### src/rtl/mii_frame_scheduler.sv
// Round-robin frame scheduler sharing one XGMII frame generator among N_REQ sources.
// Define MII_SCHED_STRICT_PRIO_EN for fixed lowest-index-wins priority.
module mii_frame_scheduler #(
    parameter int N_REQ            = 4,
    parameter int PAYLOAD_MAX_SIZE = 1500,
    parameter int IPG_CYCLES       = 2,
    parameter int START_TIMEOUT    = 16
) (
    input  logic                     clk,
    input  logic                     i_rst_n,
    input  logic                     i_enable,
    input  logic [N_REQ-1:0]         i_req,
    input  logic [16*N_REQ-1:0]      i_req_len,
    input  logic [8*N_REQ-1:0]       i_req_mode,
    input  logic                     i_gen_valid,
    output logic [N_REQ-1:0]         o_grant,
    output logic                     o_gen_start,
    output logic [15:0]              o_gen_len,
    output logic [7:0]               o_gen_mode,
    output logic [$clog2(N_REQ)-1:0] o_gen_sel,
    output logic                     o_busy,
    output logic                     o_drop,
    output logic                     o_err_timeout,
    output logic [15:0]              o_frame_cnt,
    output logic [7:0]               o_drop_cnt
);

    localparam int SW = $clog2(N_REQ);

    typedef enum logic [2:0] {IDLE, LAUNCH, WAIT, ACTIVE, GAP} state_t;

    state_t          state, state_n;
    logic [SW-1:0]   rr_ptr, rr_ptr_n;
    logic [15:0]     cnt, cnt_n;

    logic [N_REQ-1:0] grant_n;
    logic             start_n, drop_n, err_n;
    logic [15:0]      len_n, frame_n;
    logic [7:0]       mode_n, drop_cnt_n;
    logic [SW-1:0]    sel_n;

    logic             found;
    logic [SW-1:0]    win;
    logic [15:0]      win_len;
    logic [7:0]       win_mode;
    logic             len_bad;

    always_comb begin
        logic [SW:0]   jj;
        logic [SW-1:0] idx;
        found = 1'b0;
        win   = '0;
        jj    = '0;
        idx   = '0;
        for (int i = 0; i < N_REQ; i++) begin
`ifdef MII_SCHED_STRICT_PRIO_EN
            idx = SW'(i);
`else
            jj = {1'b0, rr_ptr} + (SW+1)'(i);
            if (jj >= (SW+1)'(N_REQ))
                jj = jj - (SW+1)'(N_REQ);
            idx = jj[SW-1:0];
`endif
            if (!found && i_req[idx]) begin
                found = 1'b1;
                win   = idx;
            end
        end
    end

    assign win_len  = i_req_len[{win, 4'b0000} +: 16];
    assign win_mode = i_req_mode[{win, 3'b000} +: 8];
    assign len_bad  = (win_len == 16'd0) ||
                      (win_len > 16'(PAYLOAD_MAX_SIZE));

    always_comb begin
        state_n    = state;
        rr_ptr_n   = rr_ptr;
        cnt_n      = cnt;
        grant_n    = '0;
        start_n    = 1'b0;
        drop_n     = 1'b0;
        err_n      = o_err_timeout;
        len_n      = o_gen_len;
        mode_n     = o_gen_mode;
        sel_n      = o_gen_sel;
        frame_n    = o_frame_cnt;
        drop_cnt_n = o_drop_cnt;
        unique case (state)
            IDLE: begin
                if (i_enable && found) begin
                    grant_n[win] = 1'b1;
`ifndef MII_SCHED_STRICT_PRIO_EN
                    rr_ptr_n = (win == SW'(N_REQ-1)) ? '0 : win + 1'b1;
`endif
                    if (len_bad) begin
                        drop_n = 1'b1;
                        if (o_drop_cnt != 8'hFF)
                            drop_cnt_n = o_drop_cnt + 8'd1;
                    end else begin
                        len_n   = win_len;
                        mode_n  = win_mode;
                        sel_n   = win;
                        start_n = 1'b1;
                        state_n = LAUNCH;
                    end
                end
            end
            LAUNCH: begin
                cnt_n   = '0;
                state_n = WAIT;
            end
            WAIT: begin
                // timeout edge lands START_TIMEOUT+1 cycles after the start pulse
                if (i_gen_valid) begin
                    state_n = ACTIVE;
                end else if (cnt + 16'd1 >= 16'(START_TIMEOUT)) begin
                    err_n   = 1'b1;
                    cnt_n   = '0;
                    state_n = GAP;
                end else begin
                    cnt_n = cnt + 16'd1;
                end
            end
            ACTIVE: begin
                if (!i_gen_valid) begin
                    frame_n = o_frame_cnt + 16'd1;
                    cnt_n   = '0;
                    state_n = GAP;
                end
            end
            GAP: begin
                if (cnt + 16'd1 >= 16'(IPG_CYCLES)) begin
                    cnt_n   = '0;
                    state_n = IDLE;
                end else begin
                    cnt_n = cnt + 16'd1;
                end
            end
            default: state_n = IDLE;
        endcase
    end

    always_ff @(posedge clk) begin
        if (!i_rst_n) begin
            state         <= IDLE;
            rr_ptr        <= '0;
            cnt           <= '0;
            o_grant       <= '0;
            o_gen_start   <= 1'b0;
            o_gen_len     <= '0;
            o_gen_mode    <= '0;
            o_gen_sel     <= '0;
            o_busy        <= 1'b0;
            o_drop        <= 1'b0;
            o_err_timeout <= 1'b0;
            o_frame_cnt   <= '0;
            o_drop_cnt    <= '0;
        end else begin
            state         <= state_n;
            rr_ptr        <= rr_ptr_n;
            cnt           <= cnt_n;
            o_grant       <= grant_n;
            o_gen_start   <= start_n;
            o_gen_len     <= len_n;
            o_gen_mode    <= mode_n;
            o_gen_sel     <= sel_n;
            o_busy        <= (state_n != IDLE);
            o_drop        <= drop_n;
            o_err_timeout <= err_n;
            o_frame_cnt   <= frame_n;
            o_drop_cnt    <= drop_cnt_n;
        end
    end

endmodule

### config.mk
export PLATFORM = ihp-sg13g2
export DESIGN_NAME = mii_frame_scheduler
export DESIGN_NICKNAME = d
export VERILOG_FILES = /design/src/rtl/mii_frame_scheduler.sv
export SDC_FILE = /design/constraint.sdc
export NUM_CORES = 1
export LEC_CHECK = 0
export ABC_CLOCK_PERIOD_IN_PS = 1800
export BUFFER_PORTS_ARGS = -buffer_cell sg13g2_buf_2
export CAP_MARGIN = 25
export CELL_PAD_IN_SITES_DETAIL_PLACEMENT = 1
export CELL_PAD_IN_SITES_GLOBAL_PLACEMENT = 1
export CORE_ASPECT_RATIO = 1.5
export CORE_UTILIZATION = 30
export DETAILED_ROUTE_END_ITERATION = 16
export PLACE_DENSITY_LB_ADDON = 0.1
export SLEW_MARGIN = 30
export SYNTH_ARGS = -nofsm -noshare
export SYNTH_HDL_FRONTEND = slang
export SYNTH_SLANG_ARGS = --single-unit
### constraint.sdc
create_clock -name clk -period 1.8 [get_ports clk]
set_input_delay 0.09 -clock clk [delete_from_list [all_inputs] [get_ports clk]]
set_output_delay 0.09 -clock clk [all_outputs]
set_load 0.02 [all_outputs]
# Word-level counts from Yosys, hierarchy flattened
# Cells that the tools add are included.
# W data, S select, Z words.
# classes
shifts	2
reduce_logical	20
n_mux	37
n_lt_le_gt_ge	13
n_bitwise	2
mul	0
div	0
n_eq_ne	8
add_sub_neg	11
# op_table
cell	n
$mux W16	4
$pmux W16 S4	1
$shiftx A64 B7 Y16	1
$add A16 B1 Y16 const B	2
$shiftx A32 B6 Y8	1
$mux W2	9
$mux W3	6
$ge A16 B2 Y1 const B	1
$ge A16 B5 Y1 const B	1
$gt A16 B11 Y1 const B	1
$logic_not A16 Y1	1
$lt A2 B3 Y1 const B	5
$pmux W3 S5	1
$reduce_and A3 Y1	4
$mux W1	11
$ge A3 B3 Y1 const B	3
$add A8 B1 Y8 const B	1
$bmux W1 S2	4
$ne A8 B8 Y1 const B	1
$sub A2 B1 Y2 const B	4
$add A2 B2 Y3 const B	2
$eq A3 B2 Y1 const B	2
$logic_and A1 B1 Y1	5
$ne A2 B2 Y1 const B	2
16 further kinds	20
# totals
latchBits	0
wordCells	106
out_inout_bits	58
input_bits	104
mem_bits_rw	0
n_memories	0
romBits	0
regBits	79

# Longest topological paths before layout
# Gate-level depths: netlist of run 1.
# depth
ltp_word	21
depth_mapped	14

# Worst setup path before layout of run 1
# OpenSTA, ideal clock, no wires.
# synth_path
path_type	reg-to-reg
from	register rr_ptr[1]
to	register o_gen_len[4]
path_buffers	5
required_time_ns	1.682
slack_ns	-0.134
arrival_ns	1.817
path_stages_with_launch	14
period_less_slack_ns	1.934
setup_ns	0.118
path_cell_list	dfrbpq_1 > mux2_1 > a221oi_1 > buf_4 > buf_8 > mux4_1 > nor2_2 > o21ai_1 > a221oi_1 > buf_2 > nand2_2 > buf_8 > buf_8 > mux2_1
# synth_between
elab_chain_cells	19
elab_cells_between_ends	44
classes_between	7 x add/sub; 5 x order compare; 1 x shift; 20 x mux; 1 x bitwise; 10 x reduce/logical
# synth_lines
item	line_no	rtl
from (decl)	33	logic [SW-1:0] rr_ptr, rr_ptr_n;
from (signal assigned)	161	rr_ptr <= rr_ptr_n;
parallel branches: the longest is 19 deep, another holds $add A2 B1 Y3	-	
to (signal assigned)	165	o_gen_len <= len_n;
to (decl)	18	output logic [15:0] o_gen_len,
# Several ways; the timed one is not identified. The select of a mux whose other input is x is not followed.
# A chain may end at the register's enable or synchronous reset.

# Worst setup path in the final report of run 1
# layout_path
from	register rr_ptr[1]
to	register o_gen_len[1]
# The elaborated chain is that of the path after synthesis.

==> impl_metrics.prom, run 1 <==
# TYPE chip_impl_metric gauge
chip_impl_info{name="status",value="complete, but fails checks"} 1
chip_impl_info{name="violations",value="fanout limit, setup timing"} 1
chip_impl_metric{name="ir_worst_vdd",unit="mV"} 53.6
chip_impl_info{name="min-delay-path-class",value="input port to flop"} 1
chip_impl_metric{name="slew-limit-headroom",unit=""} 0.863
chip_impl_metric{name="mappedNetlistArea",unit="sq um"} 7050
chip_impl_metric{name="clockBufferDepth",unit=""} 2
chip_impl_metric{name="syn2layout_area_growth",unit="%"} 48.6
chip_impl_metric{name="antennaDiodeCount",unit=""} 0
chip_impl_metric{name="power.switching_fraction",unit=""} 0.175
chip_impl_metric{name="synth_seq_area_share",unit=""} 0.465
chip_impl_metric{name="first_pass_iters",unit=""} 4
chip_impl_metric{name="globalRoute.totalOverflow",unit=""} 0
chip_impl_metric{name="grt.total_usage",unit=""} 0.0696
chip_impl_metric{name="hold_viol_final",unit=""} 0
chip_impl_metric{name="layout_cell_share_with_drive_strength_beyond_1",unit=""} 0.317
chip_impl_metric{name="fin_ws",unit="ns"} -0.256
chip_impl_metric{name="drt-wirelength-per-cell",unit="um"} 26.0
chip_impl_metric{name="cell_int_power",unit="mW"} 3.73
chip_impl_metric{name="worst_setup_timing_slack_at_the_placement_stage",unit="ns"} -0.233
chip_impl_metric{name="finalCritPeriodShare",unit=""} 1.14
chip_impl_metric{name="worst_clock_skew",unit="ns"} 0.00969
chip_impl_info{name="combinational_family_with_the_most_area_after_synthesis",value="simple AND/OR/NAND/NOR gates"} 1
chip_impl_metric{name="post_synth.cell_area_avg",unit="sq um"} 18.9
chip_impl_metric{name="viasPerCell",unit=""} 4.93
chip_impl_metric{name="power_frac_seq",unit=""} 0.454
chip_impl_metric{name="maxClockFrequency",unit="MHz"} 486
chip_impl_metric{name="max_cap_viol_count",unit=""} 0
chip_impl_metric{name="initial_core_util",unit=""} 0.305
chip_impl_metric{name="switchingPower",unit="mW"} 0.790
chip_impl_metric{name="synthSimpleGateAreaFrac",unit=""} 0.219
chip_impl_info{name="worstSetupStartpointType",value="flop"} 1
chip_impl_metric{name="cts_sinks",unit=""} 67
chip_impl_metric{name="leakage",unit="nW"} 793
chip_impl_metric{name="placement_rows",unit=""} 49
chip_impl_metric{name="die_area",unit="sq um"} 35700
chip_impl_metric{name="vias_after_detailed_routing",unit=""} 3428
chip_impl_metric{name="post_synth_num_cell_types",unit=""} 31
chip_impl_metric{name="timing.final.max_slew_violations",unit=""} 0
chip_impl_metric{name="synth_xor_xnor_area_share",unit=""} 0.0350
chip_impl_metric{name="die_y",unit="um"} 223
chip_impl_metric{name="grt_antenna_before_repair",unit=""} 0
chip_impl_metric{name="synth-seq-cells",unit=""} 67
chip_impl_metric{name="final_net_count",unit=""} 786
chip_impl_metric{name="boundaryPins",unit=""} 162
chip_impl_metric{name="cts_htree_levels",unit=""} 4
chip_impl_info{name="synth_top_flop_cell",value="sg13g2_dfrbpq_1"} 1
chip_impl_metric{name="tns",unit="ns"} -8.43
chip_impl_metric{name="vias_in_the_first_global_route",unit=""} 3921
chip_impl_metric{name="die_width",unit="um"} 160
chip_impl_info{name="grt_setup_unrepaired",value="true"} 1
chip_impl_metric{name="drtAntennaViolNets",unit=""} 0
chip_impl_metric{name="core_area",unit="sq um"} 23100
chip_impl_metric{name="timing.critical_path.fanout_max",unit=""} 7
chip_impl_metric{name="clkPwrFrac",unit=""} 0.422
chip_impl_metric{name="synthesis.yosys.warnings",unit=""} 1
chip_impl_metric{name="comb_power_share",unit=""} 0.124
chip_impl_metric{name="timing.critical_path.required",unit="ns"} 1.97
chip_impl_metric{name="port_buffers",unit=""} 161
chip_impl_metric{name="total_cts_buffers",unit=""} 17
chip_impl_metric{name="worst_slew_pin_slew",unit="ns"} 0.343
chip_impl_metric{name="grt_max_degree",unit=""} 17
chip_impl_info{name="tritoncts_clock_tree",value="built"} 1
chip_impl_info{name="crit_type",value="flop to flop"} 1
chip_impl_metric{name="finalWorstPathRequiredPeriod",unit="ns"} 2.06
chip_impl_metric{name="synthMuxAreaShare",unit=""} 0.167
chip_impl_metric{name="clk_latency",unit="ns"} 0.30
chip_impl_metric{name="power-per-cell-area",unit="nW/um^2"} 432
chip_impl_info{name="clock-root-buffer",value="sg13g2_buf_8"} 1
chip_impl_metric{name="synth-compound-area-share",unit=""} 0.0525
chip_impl_metric{name="cts.reportedPaths.clkPinSlew",unit="ns"} 0.03
chip_impl_metric{name="place_congestion",unit=""} 0.629
chip_impl_metric{name="route.final.wire_length",unit="um"} 18100
chip_impl_metric{name="setup_viol_count_final",unit=""} 38
chip_impl_metric{name="drc",unit=""} 0
chip_impl_metric{name="fanout_violations",unit=""} 1
chip_impl_metric{name="detailed_place_hpwl",unit="um"} 14800
chip_impl_metric{name="well_tap_count",unit=""} 0
chip_impl_metric{name="detail_route.iter0.violations",unit=""} 95
chip_impl_metric{name="netlist_instances",unit=""} 373
chip_impl_metric{name="critPathArrivalTime",unit="ns"} 2.23
chip_impl_info{name="end_kind",value="flop"} 1
chip_impl_metric{name="global_route_wire_length_before_repair",unit="um"} 27200
## flip-flops by register name, indices dropped and copies added, names as in the netlist
register	cells
cnt	4
o_busy	1
o_drop	1
o_drop_cnt	8
o_err_timeout	1
o_frame_cnt	16
o_gen_len	16
o_gen_mode	8
o_gen_sel	2
o_gen_start	1
o_grant	4
rr_ptr	2
state	3
## cell usage in the layout (no fill, tap or decap), types with 11 or more instances in the layout
cell             instances
sg13g2_buf_1            68
sg13g2_a21oi_1          20
sg13g2_nand3_1          11
sg13g2_nand2_1          11
sg13g2_dfrbpq_1         66
sg13g2_o21ai_1          14
sg13g2_tiehi            67
sg13g2_mux2_1           23
sg13g2_buf_2           169
sg13g2_and2_1           47
sg13g2_mux4_1           20
sg13g2_nand2b_1         12
sg13g2_nor2_1           32
sg13g2_buf_8            12
sg13g2_inv_1            27
sg13g2_buf_16           18
## worst paths after layout
check	startpoint	to	slack, ns	cells after the start
worst min register to register	o_gen_len[12]	o_gen_len[12]	0.28	1
worst max-delay path	rr_ptr[1]	o_gen_len[1]	-0.26	18
worst min-delay path	i_rst_n	state[1]	0.01	3
worst max register to register	rr_ptr[1]	o_gen_len[1]	-0.26	18
## layout make-up
| class | count | area (sq um) |
|---|---|---|
| flip-flops and latches | 67 | 3280 |
| clock buffers | 19 | 764 |
| multi-input cells | 264 | 3400 |
| tie cells | 67 | 486 |
| inverters | 14 | 76.2 |
| clock inverters | 13 | 70.8 |
| repair buffers | 251 | 2410 |
| fillers | 1641 | 12600 |
## kinds of logic (layout without fill, tap and decap cells)
family / after synthesis / in the layout
muxes: 43 / 43
buffers and inverters: 41 / 297
xor gates and xnor gates: 17 / 17
AOI/OAI and AO/OA: 39 / 39
DFF: 67 / 67
other: 1 / 67
and+or+nand+nor: 165 / 165
## metal layers
metal   routed length [um]  GRT usage  up-vias
Metal1                   -          -     1946
Metal2                9840      0.177     1466
Metal3                8150      0.110       16
Metal4                  98          0        0
Metal5                   0          0        -
## what timing repair did
item                                    4_1_cts  5_1_grt
hold endpoints to repair                      0        0
pin swaps                                     6       13
endpoints found under the setup margin       38       43
resized for setup                             7       14
setup buffers                                25        7
hold buffers                                  0        0
## power by group through the flow
stage / sequential [mW] / clock (mW) / combinational [mW]
final: 2.05 / 1.91 / 0.563
after global placement: 2.07 / 0 / 0.510
after CTS: 2.05 / 1.96 / 0.546
after floorplan: 2.08 / 0 / 0.323
after global routing: 2.05 / 2.03 / 0.609
after detailed placement: 2.07 / 0 / 0.518
## worst max-delay path, stage by stage (launching register included)
cell	delay (ns)
sg13g2_dfrbpq_2	0.20
sg13g2_buf_1	0.08
sg13g2_nand2_2	0.05
sg13g2_a221oi_1	0.15
sg13g2_buf_2	0.12
sg13g2_buf_2	0.08
sg13g2_nor2_2	0.04
sg13g2_buf_8	0.10
sg13g2_buf_8	0.08
sg13g2_buf_8	0.07
sg13g2_mux4_1	0.14
sg13g2_buf_1	0.11
sg13g2_nor3_2	0.05
sg13g2_a221oi_1	0.14
sg13g2_buf_2	0.13
sg13g2_nand2_2	0.06
sg13g2_buf_8	0.12
sg13g2_buf_2	0.09
sg13g2_mux2_1	0.13
## stage by stage
step	std cells	utilization	total power, mW	cell area, sq um	hold WS (ns)
finish	695	0.454	4.52	10500	0.0140
global placement	639	0.403	2.58	9310	0.271
CTS	695	0.449	4.56	10400	0.0124
detailed placement	639	0.403	2.59	9310	0.276
floorplan	439	-	2.40	7590	0.282
global route	695	0.454	4.69	10500	0.000169
## cell usage after synthesis, types with 5 or more instances
cell type        number  area (sq um)
sg13g2_mux4_1        20           762
sg13g2_a21oi_1       22           200
sg13g2_nor3_1         9          81.6
sg13g2_mux2_1        23           417
sg13g2_inv_1         14          76.2
sg13g2_and3_1         9           114
sg13g2_and2_1        47           426
sg13g2_or3_1          5          63.5
sg13g2_nand2_1       12          87.1
sg13g2_nor4_1         9          98.0
sg13g2_o21ai_1       14           127
sg13g2_nand2b_1      12           109
sg13g2_xnor2_1       10           145
sg13g2_nand3_1       11          99.8
sg13g2_nor2_1        33           240
sg13g2_buf_1         16           116
sg13g2_dfrbpq_1      67          3280
sg13g2_xor2_1         7           102
Power figures use the tool's default switching activity.
==> inputs of run 2 (changes only) <==
--- a/config.mk
+++ b/config.mk
@@ -13,6 +13,7 @@
 export CORE_ASPECT_RATIO = 1.5
 export CORE_UTILIZATION = 30
 export DETAILED_ROUTE_END_ITERATION = 16
+export GPL_TIMING_DRIVEN = 0
 export PLACE_DENSITY_LB_ADDON = 0.1
 export SLEW_MARGIN = 30
 export SYNTH_ARGS = -nofsm -noshare
==> run 2 against run 1 <==
Effect of this change: the flow still finishes with violations (fanout limit, setup timing); critical path depth shrank 3; combinational power up 11%; clock-buffer cell count down 2; sequential share of layout area is 1.5 points lower; clock skew down 0.0061 ns; register-to-register slack worse by 0.09 ns; global-route usage grew 0.85 points; die area unchanged; cell count grew 2.6%; non-clock buffer count increased by 20; largest power group unchanged; critical path type unchanged; clock power about the same; core utilization up 2.4 points.
==> impl_metrics.prom, run 2 (synthesis results as in run 1) <==
# TYPE chip_impl_metric gauge
chip_impl_info{name="status",value="complete, but fails checks"} 1
chip_impl_info{name="violations",value="fanout limit, setup timing"} 1
chip_impl_metric{name="final.fill_count",unit=""} 1588
chip_impl_info{name="worstSetupStartpointType",value="flop"} 1
chip_impl_info{name="clock-root-buffer",value="sg13g2_buf_8"} 1
chip_impl_metric{name="critPathArrivalTime",unit="ns"} 2.32
chip_impl_metric{name="grt_antenna_before_repair",unit=""} 0
chip_impl_metric{name="power-per-cell-area",unit="nW/um^2"} 416
chip_impl_metric{name="antennaDiodeCount",unit=""} 0
chip_impl_metric{name="viasPerCell",unit=""} 5.09
chip_impl_info{name="final_cell_mix",value="sg13g2_buf_2 (169), sg13g2_buf_1 (77), sg13g2_tiehi (67)"} 1
chip_impl_metric{name="fin_ws",unit="ns"} -0.342
chip_impl_metric{name="setup_viol_count_final",unit=""} 38
chip_impl_metric{name="cts.reportedPaths.clkPinSlew",unit="ns"} 0.03
chip_impl_metric{name="core_area",unit="sq um"} 23100
chip_impl_metric{name="instances_no_fill",unit=""} 713
chip_impl_metric{name="grt_max_degree",unit=""} 17
chip_impl_metric{name="vias_in_the_first_global_route",unit=""} 4124
chip_impl_info{name="min_delay_worst_endpoint",value="state[1]"} 1
chip_impl_metric{name="fanout_violations",unit=""} 1
chip_impl_metric{name="cts_sinks",unit=""} 67
chip_impl_metric{name="leakage",unit="nW"} 776
chip_impl_info{name="setup.worst_path.start",value="rr_ptr[1]"} 1
chip_impl_metric{name="place_congestion",unit=""} 0.608
chip_impl_metric{name="clk_latency",unit="ns"} 0.30
chip_impl_metric{name="finalWorstPathRequiredPeriod",unit="ns"} 2.14
chip_impl_info{name="crit_type",value="flop to flop"} 1
chip_impl_metric{name="clockBufferDepth",unit=""} 2
chip_impl_metric{name="timing.critical_path.required",unit="ns"} 1.98
chip_impl_metric{name="hold_viol_final",unit=""} 0
chip_impl_metric{name="grt.total_usage",unit=""} 0.0782
chip_impl_info{name="regToRegStartpoint",value="rr_ptr[1]"} 1
chip_impl_metric{name="hold_ws",unit="ns"} 0.0852
chip_impl_metric{name="timing.final.max_slew_violations",unit=""} 0
chip_impl_info{name="min-delay-path-class",value="input port to flop"} 1
chip_impl_info{name="grt_setup_unrepaired",value="true"} 1
chip_impl_metric{name="syn2layout_area_growth",unit="%"} 56.6
chip_impl_metric{name="maxClockFrequency",unit="MHz"} 467
chip_impl_metric{name="route.final.wire_length",unit="um"} 19800
chip_impl_info{name="largest_registers",value="o_frame_cnt (16), o_gen_len (16)"} 1
chip_impl_metric{name="drtAntennaViolNets",unit=""} 0
chip_impl_metric{name="ir_worst_vdd",unit="mV"} 4.85
chip_impl_metric{name="global_route_wire_length_before_repair",unit="um"} 30300
chip_impl_metric{name="reg2reg_slack",unit="ns"} -0.34
chip_impl_metric{name="initial_core_util",unit=""} 0.305
chip_impl_metric{name="die_y",unit="um"} 223
chip_impl_metric{name="well_tap_count",unit=""} 0
chip_impl_metric{name="detail_route.iter0.violations",unit=""} 134
chip_impl_metric{name="drt-wirelength-per-cell",unit="um"} 27.8
chip_impl_metric{name="die_width",unit="um"} 160
chip_impl_metric{name="finalCritPeriodShare",unit=""} 1.19
chip_impl_metric{name="detailed_place_hpwl",unit="um"} 15500
chip_impl_metric{name="worst_clock_skew",unit="ns"} 0.00361
chip_impl_info{name="worstHoldStart",value="i_rst_n"} 1
chip_impl_metric{name="design_power_total",unit="mW"} 4.60
chip_impl_info{name="final_common_cell",value="sg13g2_buf_2"} 1
chip_impl_metric{name="timing.hold.worst_path_depth",unit=""} 3
chip_impl_metric{name="dpl.cell_count",unit=""} 615
chip_impl_metric{name="timing.critical_path.fanout_max",unit=""} 8
chip_impl_metric{name="slew-limit-headroom",unit=""} 0.845
chip_impl_metric{name="boundaryPins",unit=""} 162
chip_impl_metric{name="worst_slew_pin_slew",unit="ns"} 0.388
chip_impl_metric{name="vias_after_detailed_routing",unit=""} 3630
chip_impl_metric{name="total_cts_buffers",unit=""} 17
chip_impl_metric{name="cts_htree_levels",unit=""} 4
chip_impl_metric{name="placement_rows",unit=""} 49
chip_impl_metric{name="port_buffers",unit=""} 159
chip_impl_metric{name="drc",unit=""} 0
chip_impl_metric{name="globalRoute.totalOverflow",unit=""} 0
chip_impl_info{name="timing.rr.end",value="o_drop_cnt[7]"} 1
chip_impl_metric{name="first_pass_iters",unit=""} 4
chip_impl_metric{name="die_area",unit="sq um"} 35700
chip_impl_metric{name="layout_cell_share_with_drive_strength_beyond_1",unit=""} 0.327
chip_impl_metric{name="reg2regPathDepth",unit=""} 15
chip_impl_metric{name="final_net_count",unit=""} 806
chip_impl_info{name="end_kind",value="flop"} 1
chip_impl_info{name="tritoncts_clock_tree",value="built"} 1
chip_impl_metric{name="max_cap_viol_count",unit=""} 0
==> run 2: cell types whose count changed in the layout (fill, tap and decap cells not counted), sizes merged <==
cell and delta:
buf +18
==> run 2: power breakdown <==
part | total, mW | internal (mW) | switching (mW)
sequential | 2.05 | 2.04 | 0.00971
combinational | 0.626 | 0.371 | 0.255
clock | 1.92 | 1.35 | 0.565
total | 4.60 | 3.77 | 0.829
==> run 2: worst max-delay path, stage by stage (launching register included) <==
cell and delay [ns]:
sg13g2_dfrbpq_2 0.21, sg13g2_mux2_1 0.17, sg13g2_a221oi_1 0.20, sg13g2_buf_8 0.15, sg13g2_buf_16 0.08, sg13g2_mux4_1 0.26
sg13g2_nor4_2 0.14, sg13g2_and3_1 0.13, sg13g2_a221oi_1 0.07, sg13g2_buf_2 0.10, sg13g2_buf_2 0.08, sg13g2_buf_8 0.08
sg13g2_buf_16 0.07, sg13g2_buf_16 0.07, sg13g2_o21ai_1 0.11, sg13g2_and2_1 0.11
==> run 2: timing repair <==
action                                  CTS  global route
hold buffers                              0             0
setup buffers                            67            21
resized for setup                        49            27
pin swaps                                29            18
endpoints found under the setup margin   46            46
==> run 2: layout make-up <==
class / instances / area (sq um) / area share
Clock buffer: 17 / 749 / 0.0678
Inverter: 14 / 78.0 / 0.00706
Buffer: 24 / 432 / 0.0391
Tie cell: 67 / 486 / 0.0440
Multi-Input combinational cell: 264 / 3390 / 0.307
Sequential cell: 67 / 3290 / 0.298
Clock inverter: 13 / 70.8 / 0.00641
Timing Repair Buffer: 247 / 2550 / 0.230
==> run 2: worst max path at each step <==
stage	to	depth (start not counted)
final	o_drop_cnt[7]	15
after global routing	o_gen_len[0]	20
after CTS	o_gen_len[1]	16
after detailed placement	o_gen_len[1]	16
after global placement	o_gen_len[3]	13
after floorplan	o_gen_len[0]	13
==> run 2: metal layers <==
| metal | GRT usage | routed length, um | vias up | part of all wire |
|---|---|---|---|---|
| Metal1 | - | - | 1986 | - |
| Metal4 | 0.00104 | 101 | 0 | 0.0051 |
| Metal3 | 0.119 | 8790 | 33 | 0.44 |
| Metal5 | 0 | 0 | - | 0 |
| Metal2 | 0.204 | 10900 | 1611 | 0.55 |
==> run 2: through the flow <==
stage | cell area [sq um] | setup TNS, ns | setup WS [ns] | util
floorplan | 7590 | -1.26 | -0.0807 | -
global placement | 9030 | -11.71 | -0.378 | 0.391
detailed placement | 9160 | -39.77 | -1.36 | 0.396
CTS | 10900 | -13.20 | -0.395 | 0.471
global route | 11000 | -17.62 | -0.510 | 0.478
finish | 11000 | -11.45 | -0.342 | 0.478
==> inputs of run 3 (changes only) <==
--- a/config.mk
+++ b/config.mk
@@ -11,7 +11,7 @@
 export CELL_PAD_IN_SITES_DETAIL_PLACEMENT = 1
 export CELL_PAD_IN_SITES_GLOBAL_PLACEMENT = 1
 export CORE_ASPECT_RATIO = 1.5
-export CORE_UTILIZATION = 30
+export CORE_UTILIZATION = 36
 export DETAILED_ROUTE_END_ITERATION = 16
 export GPL_TIMING_DRIVEN = 0
 export PLACE_DENSITY_LB_ADDON = 0.1
==> run 3 against run 2 <==
Effect of this change: the run still ends with fanout limit, setup timing unresolved; largest power group unchanged; clock skew grew 0.0081 ns; worst setup slack lost 0.022 ns; via count shrank 1.7%.
==> impl_metrics.prom, run 3 (synthesis results as in run 1) <==
# TYPE chip_impl_metric gauge
chip_impl_info{name="status",value="complete, but fails checks"} 1
chip_impl_info{name="violations",value="fanout limit, setup timing"} 1
chip_impl_info{name="crit_end",value="o_drop_cnt[7]"} 1
chip_impl_metric{name="instances_no_fill",unit=""} 692
chip_impl_metric{name="fanout_violations",unit=""} 1
chip_impl_metric{name="clockBufferDepth",unit=""} 2
chip_impl_info{name="final_common_cell",value="sg13g2_buf_2"} 1
chip_impl_metric{name="layout_cell_share_with_drive_strength_beyond_1",unit=""} 0.329
chip_impl_metric{name="route.final.wire_length",unit="um"} 19600
chip_impl_metric{name="final_net_count",unit=""} 785
chip_impl_metric{name="boundaryPins",unit=""} 162
chip_impl_metric{name="maxClockFrequency",unit="MHz"} 462
chip_impl_info{name="grt_setup_unrepaired",value="true"} 1
chip_impl_metric{name="setup_viol_count_final",unit=""} 38
chip_impl_metric{name="die_area",unit="sq um"} 30800
chip_impl_metric{name="core_area",unit="sq um"} 18900
chip_impl_info{name="setup.worst_path.start",value="rr_ptr[1]"} 1
chip_impl_metric{name="well_tap_count",unit=""} 0
chip_impl_metric{name="drc",unit=""} 0
chip_impl_metric{name="vias_after_detailed_routing",unit=""} 3568
chip_impl_metric{name="max_cap_viol_count",unit=""} 0
chip_impl_info{name="tritoncts_clock_tree",value="built"} 1
chip_impl_metric{name="first_pass_iters",unit=""} 4
chip_impl_metric{name="grt.total_usage",unit=""} 0.0871
chip_impl_metric{name="worst_slew_pin_slew",unit="ns"} 0.346
chip_impl_metric{name="port_buffers",unit=""} 159
chip_impl_metric{name="crit_path_max_incr_delay",unit="ns"} 0.22
chip_impl_metric{name="detail_route.iter0.violations",unit=""} 169
chip_impl_metric{name="timing.critical_path.required",unit="ns"} 1.98
chip_impl_metric{name="drt-wirelength-per-cell",unit="um"} 28.3
chip_impl_metric{name="leakage",unit="nW"} 526
chip_impl_info{name="min-delay-path-class",value="input port to flop"} 1
chip_impl_metric{name="drt-metal2-wl",unit="um"} 11200
chip_impl_metric{name="power-per-cell-area",unit="nW/um^2"} 421
chip_impl_info{name="series_of_cell_instances_along_the_critical_path",value="buf_1, nand2_2, a221oi_1, buf_1, nor2_2, buf_8, buf_16, mux4_1, nor4_2, and3_1, a221oi_1, buf_2, buf_4, buf_8, buf_16, buf_16, o21ai_1, and2_1"} 1
chip_impl_metric{name="placement_rows",unit=""} 44
chip_impl_metric{name="finalWorstPathRequiredPeriod",unit="ns"} 2.16
chip_impl_metric{name="drtAntennaViolNets",unit=""} 0
chip_impl_metric{name="final_util",unit=""} 0.573
chip_impl_metric{name="globalRoute.totalOverflow",unit=""} 0
chip_impl_metric{name="hold_viol_final",unit=""} 0
chip_impl_info{name="largest_registers",value="o_frame_cnt (16), o_gen_len (16)"} 1
chip_impl_info{name="crit_type",value="flop to flop"} 1
chip_impl_metric{name="clk_latency",unit="ns"} 0.30
chip_impl_metric{name="initial_core_util",unit=""} 0.373
chip_impl_info{name="timing.critical_path.slowest_stage_cell",value="sg13g2_mux4_1"} 1
chip_impl_metric{name="ir_worst_vdd",unit="mV"} 6.08
chip_impl_metric{name="cts_htree_levels",unit=""} 4
chip_impl_metric{name="timing.final.max_slew_violations",unit=""} 0
chip_impl_metric{name="slew-limit-headroom",unit=""} 0.862
chip_impl_metric{name="finalCritPeriodShare",unit=""} 1.20
chip_impl_metric{name="worst_setup_timing_slack_at_the_placement_stage",unit="ns"} -1.34
chip_impl_metric{name="timing.hold.worst_path_depth",unit=""} 3
chip_impl_info{name="end_kind",value="flop"} 1
chip_impl_metric{name="grt_antenna_before_repair",unit=""} 0
chip_impl_metric{name="fin_ws",unit="ns"} -0.364
chip_impl_metric{name="reg2reg_slack",unit="ns"} -0.36
chip_impl_metric{name="tns",unit="ns"} -11.75
chip_impl_metric{name="grt_max_degree",unit=""} 17
chip_impl_metric{name="critPathArrivalTime",unit="ns"} 2.34
chip_impl_metric{name="detailed_place_hpwl",unit="um"} 15500
chip_impl_info{name="regToRegStartpoint",value="rr_ptr[1]"} 1
chip_impl_metric{name="die_y",unit="um"} 206
chip_impl_metric{name="place_congestion",unit=""} 0.624
chip_impl_metric{name="final.fill_count",unit=""} 1234
chip_impl_metric{name="reg2regPathDepth",unit=""} 18
chip_impl_info{name="worstSetupStartpointType",value="flop"} 1
chip_impl_metric{name="viasPerCell",unit=""} 5.16
chip_impl_metric{name="metal3_length",unit="um"} 8110
chip_impl_info{name="final_cell_mix",value="sg13g2_buf_2 (167), sg13g2_tiehi (67), sg13g2_dfrbpq_1 (65)"} 1
chip_impl_metric{name="detailroute.wirelength.metal4",unit="um"} 285
chip_impl_metric{name="antennaDiodeCount",unit=""} 0
chip_impl_metric{name="global_route_wire_length_before_repair",unit="um"} 28800
chip_impl_info{name="worst_path_most_repeated_cell",value="sg13g2_buf_16"} 1
chip_impl_metric{name="die_width",unit="um"} 149
chip_impl_info{name="clock-root-buffer",value="sg13g2_buf_8"} 1
chip_impl_metric{name="timing.critical_path.fanout_max",unit=""} 8
chip_impl_metric{name="syn2layout_area_growth",unit="%"} 53.6
chip_impl_metric{name="total_cts_buffers",unit=""} 17
chip_impl_info{name="timing.rr.end",value="o_drop_cnt[7]"} 1
chip_impl_metric{name="detailed_place.area",unit="sq um"} 9160
chip_impl_metric{name="vias_in_the_first_global_route",unit=""} 3813
chip_impl_metric{name="dpl.cell_count",unit=""} 615
chip_impl_metric{name="cts_sinks",unit=""} 67
chip_impl_metric{name="worst_clock_skew",unit="ns"} 0.0117
chip_impl_metric{name="post-route-cell-area",unit="sq um"} 10800
chip_impl_metric{name="cts.reportedPaths.clkPinSlew",unit="ns"} 0.03
## run 3: worst max-delay path, delay by kind of cell, from the launching register on
kind            cells  cell delay, ns
buf+inv             9            0.79
simple gates        5            0.49
compound gates      3            0.36
mux                 1            0.22
flops               1            0.20
## run 3: cell type report
type | instances | area [sq um] | share of cell area
multi-input combinational | 264 | 3420 | 0.315
sequential | 67 | 3290 | 0.303
timing repair buffer | 225 | 2340 | 0.216
clock buffer | 17 | 749 | 0.0691
tie | 67 | 486 | 0.0449
buffer | 25 | 415 | 0.0383
inverter | 14 | 76.2 | 0.00703
clock inverter | 13 | 70.8 | 0.00653
## run 3: per-layer routing
| metal | global-route usage | share of wire | vias to the layer above |
|---|---|---|---|
| Metal5 | 0 | 0 | - |
| Metal4 | 0.000881 | 0.015 | 0 |
| Metal3 | 0.128 | 0.41 | 37 |
| Metal2 | 0.231 | 0.57 | 1591 |
| Metal1 | - | - | 1940 |
## run 3: power breakdown
group / switching [mW] / internal [mW]
Clock: 0.560 / 1.35
Combinational: 0.250 / 0.353
Sequential: 0.00949 / 2.04
Total: 0.820 / 3.75
## run 3: metrics by stage
| stage | power [mW] | hold slack (ns) |
|---|---|---|
| floorplan | 2.40 | 0.282 |
| global placement | 2.54 | 0.269 |
| detailed placement | 2.57 | 0.272 |
| CTS | 4.57 | 0.0508 |
| global route | 4.72 | 0.0297 |
| finish | 4.57 | 0.0728 |
## run 3: what timing repair did
item | 4_1_cts | 5_1_grt
gates resized for setup | 39 | 26
setup buffers | 49 | 16
hold buffers | 0 | 0
setup endpoints to repair | 46 | 45
pin swaps | 14 | 29
gates cloned | 0 | 0
## run 3: how the worst min path moves through the flow
stage | start | to
finish | i_gen_valid | state[0]
global placement | o_gen_len[15] | o_gen_len[15]
detailed placement | o_gen_len[15] | o_gen_len[15]
floorplan | o_busy | o_busy
CTS | i_gen_valid | state[0]
global route | i_gen_valid | state[0]
